### config.mk
export PLATFORM = ihp-sg13g2
export DESIGN_NAME = down_counter_timer
export DESIGN_NICKNAME = d
export VERILOG_FILES = /design/src/rtl/down_counter_timer_pkg.sv /design/src/rtl/tick_prescaler.sv /design/src/rtl/down_counter_timer.sv
export SDC_FILE = /design/constraint.sdc
export NUM_CORES = 1
export LEC_CHECK = 0
export CAP_MARGIN = 25
export CORE_AREA = 20 20 83 86
export CTS_BUF_LIST = sg13g2_buf_16
export DETAILED_ROUTE_END_ITERATION = 7
export DIE_AREA = 0 0 103 106
export DONT_BUFFER_PORTS = 1
export MAX_ROUTING_LAYER = Metal4
export PLACE_DENSITY = 0.4
export SLEW_MARGIN = 10
export SYNTH_ARGS = -nofsm -noshare
export SYNTH_HDL_FRONTEND = slang
export SYNTH_SLANG_ARGS = --single-unit
### constraint.sdc
create_clock -name clk -period 1.7 [get_ports clk]
set_input_delay 0.17 -clock clk [delete_from_list [all_inputs] [get_ports clk]]
set_output_delay 0.17 -clock clk [all_outputs]
set_load 0.1 [all_outputs]
### src/rtl/down_counter_timer_pkg.sv
// Shared types and default sizing for the loadable down-counter timer.
package down_counter_timer_pkg;

  typedef enum logic [1:0] {
    IDLE = 2'd0,
    RUN  = 2'd1,
    DONE = 2'd2
  } dct_state_t;

  localparam int DCT_WIDTH_DEF    = 4;
  localparam int DCT_PRESCALE_DEF = 1;

endpackage

### src/rtl/tick_prescaler.sv
// Divides enabled cycles by PRESCALE; tick is high on the cycle the phase wraps.
module tick_prescaler #(
  parameter int PRESCALE = 1
) (
  input  logic clk,
  input  logic reset_n,
  input  logic enable,
  input  logic clear,
  output logic tick
);

  localparam int CW = (PRESCALE > 1) ? $clog2(PRESCALE) : 1;
  localparam logic [CW-1:0] LAST = CW'(PRESCALE - 1);

  logic [CW-1:0] phase_q;

  always_ff @(posedge clk or negedge reset_n) begin
    if (!reset_n) begin
      phase_q <= '0;
    end else if (clear) begin
      phase_q <= '0;
    end else if (enable) begin
      phase_q <= (phase_q == LAST) ? '0 : phase_q + CW'(1);
    end
  end

  assign tick = enable && (phase_q == LAST);

endmodule

### src/rtl/down_counter_timer.sv
// Loadable down-counter with one-shot terminal-count pulse and held done level.
// Optional feature macro: DOWN_COUNTER_TIMER_RELOAD_EN (auto_reload port + reload register).
module down_counter_timer
  import down_counter_timer_pkg::*;
#(
  parameter int WIDTH    = DCT_WIDTH_DEF,
  parameter int PRESCALE = DCT_PRESCALE_DEF
) (
  input  logic             clk,
  input  logic             reset_n,
  input  logic             load,
  input  logic [WIDTH-1:0] load_val,
  input  logic             enable,
  input  logic             stop,
`ifdef DOWN_COUNTER_TIMER_RELOAD_EN
  input  logic             auto_reload,
`endif
  output logic [WIDTH-1:0] count,
  output logic             busy,
  output logic             done,
  output logic             tc
);

  dct_state_t       state_q, state_d;
  logic [WIDTH-1:0] count_q, count_d;
  logic             tc_q, tc_d;
  logic             tick;
  logic             reload_on;

  tick_prescaler #(
    .PRESCALE (PRESCALE)
  ) u_prescaler (
    .clk     (clk),
    .reset_n (reset_n),
    .enable  (enable && (state_q == RUN)),
    .clear   (load || stop),
    .tick    (tick)
  );

`ifdef DOWN_COUNTER_TIMER_RELOAD_EN
  logic [WIDTH-1:0] reload_q;

  // Zero is never captured: a zero load terminates instead of running.
  always_ff @(posedge clk) begin
    if (load && (load_val != '0)) begin
      reload_q <= load_val;
    end
  end

  assign reload_on = auto_reload;
`else
  assign reload_on = 1'b0;
`endif

  always_ff @(posedge clk or negedge reset_n) begin
    if (!reset_n) begin
      state_q <= IDLE;
      count_q <= '0;
      tc_q    <= 1'b0;
    end else begin
      state_q <= state_d;
      count_q <= count_d;
      tc_q    <= tc_d;
    end
  end

  always_comb begin
    state_d = state_q;
    count_d = count_q;
    tc_d    = 1'b0;
    if (stop) begin
      state_d = IDLE;
      count_d = '0;
    end else if (load) begin
      if (load_val != '0) begin
        state_d = RUN;
        count_d = load_val;
      end else begin
        state_d = DONE;
        count_d = '0;
        tc_d    = 1'b1;
      end
    end else if ((state_q == RUN) && tick) begin
      if (count_q > WIDTH'(1)) begin
        count_d = count_q - WIDTH'(1);
      end else if (count_q == WIDTH'(1)) begin
        count_d = '0;
        tc_d    = 1'b1;
        if (!reload_on) begin
          state_d = DONE;
        end
      end else begin
        // Only reachable in reload mode: the zero cycle is shown once, then refilled.
        if (reload_on) begin
`ifdef DOWN_COUNTER_TIMER_RELOAD_EN
          count_d = reload_q;
`endif
        end else begin
          state_d = DONE;
        end
      end
    end
  end

  always_comb begin
    busy = (state_q == RUN);
    done = (state_q == DONE);
  end

  assign count = count_q;
  assign tc    = tc_q;

endmodule
==> results.sh, run 1 <==
export IMPL_ys_seq_elements=7
export IMPL_worst_setup_path_start_kind="register"
export IMPL_wl_microns=1640
export IMPL_ioPinCount=16
export IMPL_avgViaCountPerCell=6.25
export IMPL_yosys_cell_types_count=18
export IMPL_startpoint="state_q[0]"
export IMPL_clock_skew_ns=0.000137
export IMPL_grt_total_usage=0.0326
export IMPL_finalPower_w=0.000633
export IMPL_wl_metal2_microns=785
export IMPL_relSlewSlack=0.831
export IMPL_drt_iter0_drc=34
export IMPL_port_buffers=0
export IMPL_vias=350
export IMPL_clkPwrFrac=0.509
export IMPL_pwr_share_seq=0.391
export IMPL_period_minus_slack_ns=0.997
export IMPL_slowest_delay_ns=0.26
export IMPL_ant_nets=0
export IMPL_comb_power_share=0.100
export IMPL_p_leak_nw=182
export IMPL_arrival_ns=0.97
export IMPL_grt_first_pass_wirelength_microns=2520
export IMPL_setup_viol=0
export IMPL_layout_drive_gt1_share=0.107
export IMPL_route_detailed_drc=0
export IMPL_worstPathMaxFanout=6
export IMPL_power_density_mw_per_mm2=693
export IMPL_wl_per_cell_microns=29.3
export IMPL_n_tap_cell=0
export IMPL_dieArea_sq_mm=0.0109
export IMPL_drv_fanout=0
export IMPL_run_status="finished clean"
export IMPL_fillCellCount=270
export IMPL_postCtsResizedCells=0
export IMPL_netlist_area_sq_um=737
export IMPL_finalHoldViolCount=0
export IMPL_grt_setup_unrepaired="false"
export IMPL_cpMaxStageDelayCell="nand3b_1"
export IMPL_firstDrtPassIters=3
export IMPL_end_kind="register"
export IMPL_min_from="stop"
export IMPL_tritoncts="done"
export IMPL_root_buffer="buf_16"
export IMPL_grt_max_degree=12
export IMPL_required_ns=1.67
export IMPL_p_int_w=0.000511
export IMPL_cts_setup_buffers=0
export IMPL_insertion_delay_ns=0.12
export IMPL_wl_metal3_microns=852
export IMPL_path_cells="nand3b_1 -> nor3_2 -> a21oi_1 -> a221oi_1"
export IMPL_yosys_warnings=1
export IMPL_critical_path_class="reg2reg"
export IMPL_antenna_found_initial=0
export IMPL_worstMarginPinSlew_ns=0.423
export IMPL_clock_sinks=7
export IMPL_clkTransAtPathRegs_ns=0.02
export IMPL_hpwl_microns=1350
export IMPL_dieHeight_microns=106
export IMPL_switching_share=0.193
export IMPL_num_antenna_cells=0
export IMPL_holdBufCountCts=0
export IMPL_maxSlewViolCount=0
export IMPL_cts_buffer_depth=2
export IMPL_p_switching_w=0.000122
export IMPL_hp_class="in2reg"
export IMPL_start_util=0.195
export IMPL_maxCapViolCount=0
export IMPL_post_route_util=0.242
export IMPL_max_freq_mhz=1000
export IMPL_setup_tns_ns=0
export IMPL_htreeDepth=1
export IMPL_syn_instance_count=47
export IMPL_synth_net_count=56
export IMPL_numCtsBuffers=3
export IMPL_core_area_sq_mm=0.00377
export IMPL_rows=16
export IMPL_gp_congestion=0.645
export IMPL_period_share=0.587
export IMPL_syn_area_per_cell_sq_um=15.7
export IMPL_metal4_wirelength_microns=4
export IMPL_first_global_vias=366
export IMPL_gr_total_overflow=0
export IMPL_synth_seq_area_share=0.466
export IMPL_ir_worst_vdd_v=0.00148
export IMPL_syn_to_final_growth_pct=23.9
export IMPL_nNetsFinal=66
export IMPL_r2r_start="state_q[0]"
export IMPL_die_w_microns=103
==> layout by cell type, fill, tap and decap left out <==
| cell | n |
|---|---|
| nor2_1 | 3 |
| nor2b_1 | 5 |
| a21oi_1 | 4 |
| inv_1 | 5 |
| nor4_1 | 1 |
| nor3_1 | 3 |
| dfrbpq_1 | 7 |
| nor4_2 | 1 |
| o21ai_1 | 4 |
| mux2_1 | 1 |
| nor3_2 | 1 |
| or3_2 | 1 |
| a221oi_1 | 3 |
| buf_16 | 3 |
| nand2b_1 | 2 |
| buf_1 | 6 |
| nand2_1 | 3 |
| or2_1 | 2 |
| nand3b_1 | 1 |
==> per-layer routing <==
layer,track usage,vias to the layer above,part of all wire
Metal5,-,-,0
Metal4,0,0,0.0024
Metal3,0.0408,4,0.52
Metal2,0.0538,155,0.48
Metal1,-,191,-
==> critical path: cells and delay by family (launching register included) <==
kind | cells | cell delay, ns
simple gates | 2 | 0.42
flops | 1 | 0.21
compound gates | 2 | 0.23
==> through the flow <==
stage / instance area (sq um) / worst slack, ns / cells / hold slack [ns]
4_1_cts: 913 / 0.690 / 56 / 0.102
3_3_place_gp: 771 / 0.730 / 52 / 0.230
3_5_place_dp: 771 / 0.712 / 52 / 0.233
2_1_floorplan: 737 / 0.546 / 47 / 0.223
5_1_grt: 913 / 0.606 / 56 / 0.102
6_report: 913 / 0.703 / 56 / 0.104
==> power groups by stage <==
stage / Sequential, W / Combinational (W) / Clock (W)
2_1_floorplan: 0.000269 / 0.0000354 / 0
4_1_cts: 0.000248 / 0.0000640 / 0.000326
3_5_place_dp: 0.000249 / 0.0000641 / 0
6_report: 0.000247 / 0.0000632 / 0.000322
3_3_place_gp: 0.000249 / 0.0000647 / 0
5_1_grt: 0.000249 / 0.0000676 / 0.000333
==> synth_stat cells <==
master / instances / area [sq um]
or3_2: 1 / 14.5
inv_1: 4 / 21.8
nor4_2: 1 / 21.8
nor4_1: 1 / 10.9
o21ai_1: 4 / 36.3
nand2b_1: 2 / 18.1
or2_1: 2 / 18.1
a21oi_1: 4 / 36.3
nor2_1: 3 / 21.8
dfrbpq_1: 7 / 343
nand2_1: 3 / 21.8
mux2_1: 1 / 18.1
nand3b_1: 1 / 12.7
nor3_1: 3 / 27.2
a221oi_1: 3 / 43.5
buf_2: 1 / 9.07
nor2b_1: 5 / 45.4
nor3_2: 1 / 16.3
==> kinds of logic (layout without fill, tap and decap cells) <==
kind of cell | Yosys count | count (layout) | synth area share
and+or+nand+nor | 23 | 23 | 0.310
muxes | 1 | 1 | 0.0246
AOI/OAI and AO/OA | 11 | 11 | 0.158
DFF | 7 | 7 | 0.466
buffers and inverters | 5 | 14 | 0.0419
==> final cells by class <==
| class | instances | area, sq um | share of cell area |
|---|---|---|---|
| clock buffers | 3 | 136 | 0.149 |
| inverters | 4 | 21.8 | 0.0239 |
| flip-flops and latches | 7 | 343 | 0.376 |
| repair buffers | 6 | 43.5 | 0.0477 |
| multi-input cells | 35 | 363 | 0.398 |
| clock inverters | 1 | 5.44 | 0.00596 |
==> flip-flops by register name, summed over array words and instances, names as in the netlist <==
| signal | flops |
|---|---|
| tc | 1 |
| state_q | 2 |
| count | 4 |
==> final timing paths <==
kind,end,slack [ns],cells after the start
worst max-delay path,count[2],0.70,4
worst min-delay path,state_q[0],0.10,1
worst max register to register,count[2],0.70,4
worst min register to register,state_q[1],0.35,2
max in group asynchronous,state_q[1],1.53,0
min in group asynchronous,count[1],0.15,0
(Power assumes the default switching activity.)
==> inputs of run 2 (changes only) <==
ABC_AREA = 1   (was unset)
PLACE_DENSITY = 0.43   (was 0.4)
clock period = 0.9 ns   (was 1.7 ns; I/O delays follow)
==> results.sh, run 2 <==
export IMPL_ir_worst_vdd_v=0.00530
export IMPL_startpoint="count[3]"
export IMPL_drt_iter0_drc=18
export IMPL_period_minus_slack_ns=0.817
export IMPL_p_leak_nw=176
export IMPL_n_tap_cell=0
export IMPL_gr_max_usage_layer="Metal2"
export IMPL_clkTransAtPathRegs_ns=0.02
export IMPL_ioPinCount=16
export IMPL_dieHeight_microns=106
export IMPL_numCtsBuffers=3
export IMPL_yosys_cell_types_count=15
export IMPL_rows=16
export IMPL_synth_net_count=75
export IMPL_start_util=0.222
export IMPL_hp_class="in2reg"
export IMPL_vias=398
export IMPL_r2r_start="count[3]"
export IMPL_tritoncts="done"
export IMPL_multi_input_area_sq_um=432
export IMPL_netlist_area_sq_um=836
export IMPL_cp_endpoint="count[1]"
export IMPL_yosysTopAreaCellShare=0.410
export IMPL_min_from="stop"
export IMPL_metal3_usage=0.0458
export IMPL_finalHoldViolCount=0
export IMPL_maxSlewViolCount=0
export IMPL_syn_instance_count=66
export IMPL_fillCellCount=266
export IMPL_wl_per_cell_microns=21.5
export IMPL_worstMarginPinSlew_ns=0.217
export IMPL_hpwl_microns=1430
export IMPL_yosys_cell_count_top_type="nand2_1"
export IMPL_route_detailed_drc=0
export IMPL_ys_flop_type="dfrbpq_1"
export IMPL_syn_area_per_cell_sq_um=12.7
export IMPL_switching_share=0.237
export IMPL_clock_skew_ns=0.000372
export IMPL_grt_first_pass_wirelength_microns=2740
export IMPL_ys_top_cells_by_area="dfrbpq_1, nand2_1, nor2_1"
export IMPL_pwr_share_seq=0.370
export IMPL_period_share=0.908
export IMPL_insertion_delay_ns=0.12
export IMPL_finalPower_w=0.00134
export IMPL_setup_viol=0
export IMPL_maxCapViolCount=0
export IMPL_htreeDepth=1
export IMPL_rrSetupSlack_ns=0.08
export IMPL_core_area_sq_mm=0.00377
export IMPL_layout_drive_gt1_share=0.241
export IMPL_reg2reg_depth=6
export IMPL_drv_fanout=0
export IMPL_final_common_cell="nand2_1"
export IMPL_seq_area_sq_um=350
export IMPL_grtUsagemetal4=0
export IMPL_p_switching_w=0.000319
export IMPL_critical_path_class="reg2reg"
export IMPL_num_antenna_cells=0
export IMPL_setup_tns_ns=0
export IMPL_die_w_microns=103
export IMPL_nNetsFinal=89
export IMPL_dieArea_sq_mm=0.0109
export IMPL_syn_to_final_growth_pct=25.8
export IMPL_cts_buffer_depth=2
export IMPL_firstDrtPassIters=3
export IMPL_grt_total_usage=0.0336
export IMPL_grtUsagemetal2=0.0501
export IMPL_r2r_end="count[1]"
export IMPL_max_freq_mhz=1220
export IMPL_gr_total_overflow=0
export IMPL_arrival_ns=0.81
export IMPL_synth_area_leader_cell="dfrbpq_1"
export IMPL_synth_common_cells="nand2_1, dfrbpq_1, nor2_1"
export IMPL_largest_register_ffs=4
export IMPL_ant_nets=0
export IMPL_avgViaCountPerCell=5.04
export IMPL_wl_microns=1700
export IMPL_antenna_found_initial=0
export IMPL_grt_max_degree=11
export IMPL_run_status="finished clean"
export IMPL_relSlewSlack=0.913
export IMPL_comb_power_share=0.186
export IMPL_yosys_warnings=1
export IMPL_worst_setup_path_start_kind="register"
export IMPL_port_buffers=0
export IMPL_worstPathMaxFanout=5
export IMPL_p_int_w=0.00103
export IMPL_clock_sinks=7
export IMPL_end_kind="register"
export IMPL_most_common_layout_cells="nand2_1, inv_1, nor2_1, buf_2"
export IMPL_gp_congestion=0.629
export IMPL_root_buffer="buf_16"
export IMPL_first_global_vias=439
export IMPL_power_density_mw_per_mm2=1280
export IMPL_ys_seq_elements=7
export IMPL_required_ns=0.89
export IMPL_synth_seq_area_share=0.410
export IMPL_clkPwrFrac=0.444
-- run 2: how the worst min path moves through the flow --
stage / endpoint / slack, ns / cells after the start
3_3_place_gp: count[3] / 0.19 / 0
6_report: state_q[0] / 0.06 / 1
4_1_cts: state_q[0] / 0.06 / 1
5_1_grt: state_q[0] / 0.06 / 1
3_5_place_dp: count[1] / 0.19 / 0
2_1_floorplan: state_q[0] / 0.17 / 1
-- run 2: stage by stage --
step | worst slack (ns) | instance area (sq um) | utilization | cells | hold slack [ns]
final | 0.0827 | 1050 | 0.279 | 79 | 0.0644
after floorplan | -0.0272 | 844 | - | 66 | 0.171
after global placement | 0.0525 | 889 | 0.236 | 72 | 0.190
after detailed placement | 0.0467 | 889 | 0.236 | 72 | 0.186
after global routing | -0.00877 | 1050 | 0.279 | 79 | 0.0636
after CTS | 0.0360 | 1030 | 0.273 | 76 | 0.0613
-- run 2: area by class of cell --
type                            count  share of cell area
Clock buffer                        3               0.129
Multi-Input combinational cell     52               0.410
Inverter                            6              0.0362
Timing Repair Buffer               10              0.0862
Clock inverter                      1             0.00517
Sequential cell                     7               0.333
-- run 2: per-layer routing --
layer,wire length (microns),vias up,share of wire
Metal1,-,235,-
Metal2,806,163,0.48
Metal3,888,0,0.52
Metal4,0,0,0
Metal5,0,-,0
-- run 2: cells by family after synthesis --
family / synth area share
flip-flops: 0.410
buffers and inverters: 0.0738
AND/OR/NAND/NOR: 0.427
XOR/XNOR: 0.0347
AO/OA/AOI/OAI: 0.0542
-- run 2: repair_timing --
action                                  in CTS  in global routing
resized for setup                            0                  0
hold buffers                                 0                  0
endpoints found under the setup margin       0                  3
setup buffers                                0                  3
endpoints found under the hold margin        0                  0
-- run 2: critical path, stage by stage (launching register included) --
cell      delay (ns)
dfrbpq_2        0.20
nor3_1          0.18
nand2_1         0.10
nand2_2         0.06
nor2_2          0.06
nand2_1         0.04
nand2_1         0.05
-- run 2: power groups by stage --
stage / logic (W) / registers (W) / clock network [W]
4_1_cts: 0.000249 / 0.000498 / 0.000607
5_1_grt: 0.000270 / 0.000501 / 0.000618
3_5_place_dp: 0.000248 / 0.000500 / 0
6_report: 0.000251 / 0.000497 / 0.000597
2_1_floorplan: 0.000123 / 0.000579 / 0
3_3_place_gp: 0.000253 / 0.000499 / 0
==> inputs of run 3 (changes only) <==
PLACE_DENSITY = 0.42   (was 0.43)
clock period = 0.8 ns   (was 0.9 ns; I/O delays follow)
==> results.sh, run 3 (synthesis results as in run 2) <==
export IMPL_cts_buffer_depth=2
export IMPL_nNetsFinal=95
export IMPL_grt_setup_unrepaired="true"
export IMPL_grt_total_usage=0.0386
export IMPL_hp_class="in2async"
export IMPL_wl_microns=1840
export IMPL_dieArea_sq_mm=0.0109
export IMPL_seq_area_sq_um=352
export IMPL_drv_fanout=0
export IMPL_clock_skew_ns=0.000378
export IMPL_holdBufCountCts=0
export IMPL_whs_ns=0.0588
export IMPL_clock_sinks=7
export IMPL_finalHoldViolCount=0
export IMPL_antenna_found_initial=0
export IMPL_layout_drive_gt1_share=0.353
export IMPL_tritoncts="done"
export IMPL_wl_metal3_microns=857
export IMPL_dp_slack_ns=0.0395
export IMPL_htreeDepth=1
export IMPL_wl_metal2_microns=972
export IMPL_gp_congestion=0.630
export IMPL_fillCellCount=268
export IMPL_metal4_wirelength_microns=8
export IMPL_period_minus_slack_ns=0.769
export IMPL_avgViaCountPerCell=5.15
export IMPL_end_kind="register"
export IMPL_maxCapViolCount=0
export IMPL_setup_ws_ns=0.0308
export IMPL_ant_nets=0
export IMPL_first_global_vias=483
export IMPL_vias=438
export IMPL_port_buffers=0
export IMPL_critical_path_class="reg2reg"
export IMPL_max_freq_mhz=1300
export IMPL_setup_viol=0
export IMPL_worstMarginPinSlew_ns=0.215
export IMPL_period_share=0.961
export IMPL_final_cell_count_no_fill=85
export IMPL_wl_per_cell_microns=21.6
export IMPL_grt_first_pass_wirelength_microns=3220
export IMPL_ir_worst_vdd_v=0.00345
export IMPL_start_util=0.222
export IMPL_p_leak_nw=167
export IMPL_drt_iter0_drc=13
export IMPL_maxSlewViolCount=0
export IMPL_hpwl_microns=1490
export IMPL_power_density_mw_per_mm2=1340
export IMPL_ioPinCount=16
export IMPL_num_antenna_cells=0
export IMPL_numCtsBuffers=3
export IMPL_dieHeight_microns=106
export IMPL_final_area_sq_mm=0.00118
export IMPL_core_area_sq_mm=0.00377
export IMPL_final_common_cell="nand2_1"
export IMPL_syn_to_final_growth_pct=41.2
export IMPL_gr_total_overflow=0
export IMPL_relSlewSlack=0.914
export IMPL_grt_max_degree=11
export IMPL_insertion_delay_ns=0.12
export IMPL_n_tap_cell=0
export IMPL_most_common_layout_cells="nand2_1, buf_1, nand2_2"
export IMPL_root_buffer="buf_16"
export IMPL_rows=16
export IMPL_clkTransAtPathRegs_ns=0.02
export IMPL_firstDrtPassIters=4
export IMPL_largest_register_ffs=4
export IMPL_required_ns=0.80
export IMPL_die_w_microns=103
export IMPL_setup_tns_ns=0
export IMPL_rrSetupSlack_ns=0.03
export IMPL_arrival_ns=0.77
export IMPL_dp_cells=75
export IMPL_worst_setup_path_start_kind="register"
export IMPL_route_detailed_drc=0
export IMPL_place_area_sq_um=956
export IMPL_multi_input_area_sq_um=477
export IMPL_run_status="finished clean"
export IMPL_worstPathMaxFanout=4
run 3: cell types whose count changed in the layout (fill, tap and decap cells not counted), sizes merged:
cell	change
buf	+6
run 3: power by group:
part	switching (W)	internal [W]	total, W
combinational	0.000226	0.000116	0.000342
clock	0.000130	0.000548	0.000678
sequential	0.0000317	0.000530	0.000562
run 3: cell type report:
class	instances	share of cell area
Inverter	6	0.0338
Multi-Input combinational cell	52	0.404
Clock buffer	3	0.115
Timing Repair Buffer	16	0.144
Sequential cell	7	0.298
Clock inverter	1	0.00461
run 3: worst paths after layout:
path	from	endpoint	cells after the start
hold reg to reg	count[3]	count[3]	2
hold / removal	reset_n	tc	0
max in group asynchronous	reset_n	count[3]	0
setup reg to reg	state_q[1]	count[2]	7
setup / recovery	state_q[1]	count[2]	7
min in group clk	stop	state_q[0]	1
run 3: through the flow:
step,total power (W),util
finish,0.00158,0.313
global route,0.00165,0.313
CTS,0.00156,0.291
detailed placement,0.000872,0.253
global placement,0.000875,0.253
floorplan,0.000801,-
run 3: critical path, cell delays in order (launching register included):
cell      delay (ns)
dfrbpq_2        0.19
inv_4           0.02
nand3_1         0.10
nand2_2         0.06
nand2_2         0.07
nor2_2          0.10
nand2_1         0.07
nand2_1         0.04
run 3: what timing repair did:
action	CTS	global route
gates resized for setup	0	8
endpoints found under the setup margin	0	7
setup buffers	0	6
run 3: layer usage:
layer,track usage,vias up,share of wire
Metal1,-,247,-
Metal2,0.0671,189,0.53
Metal3,0.0458,2,0.47
Metal4,0,0,0.0044
Metal5,-,-,0
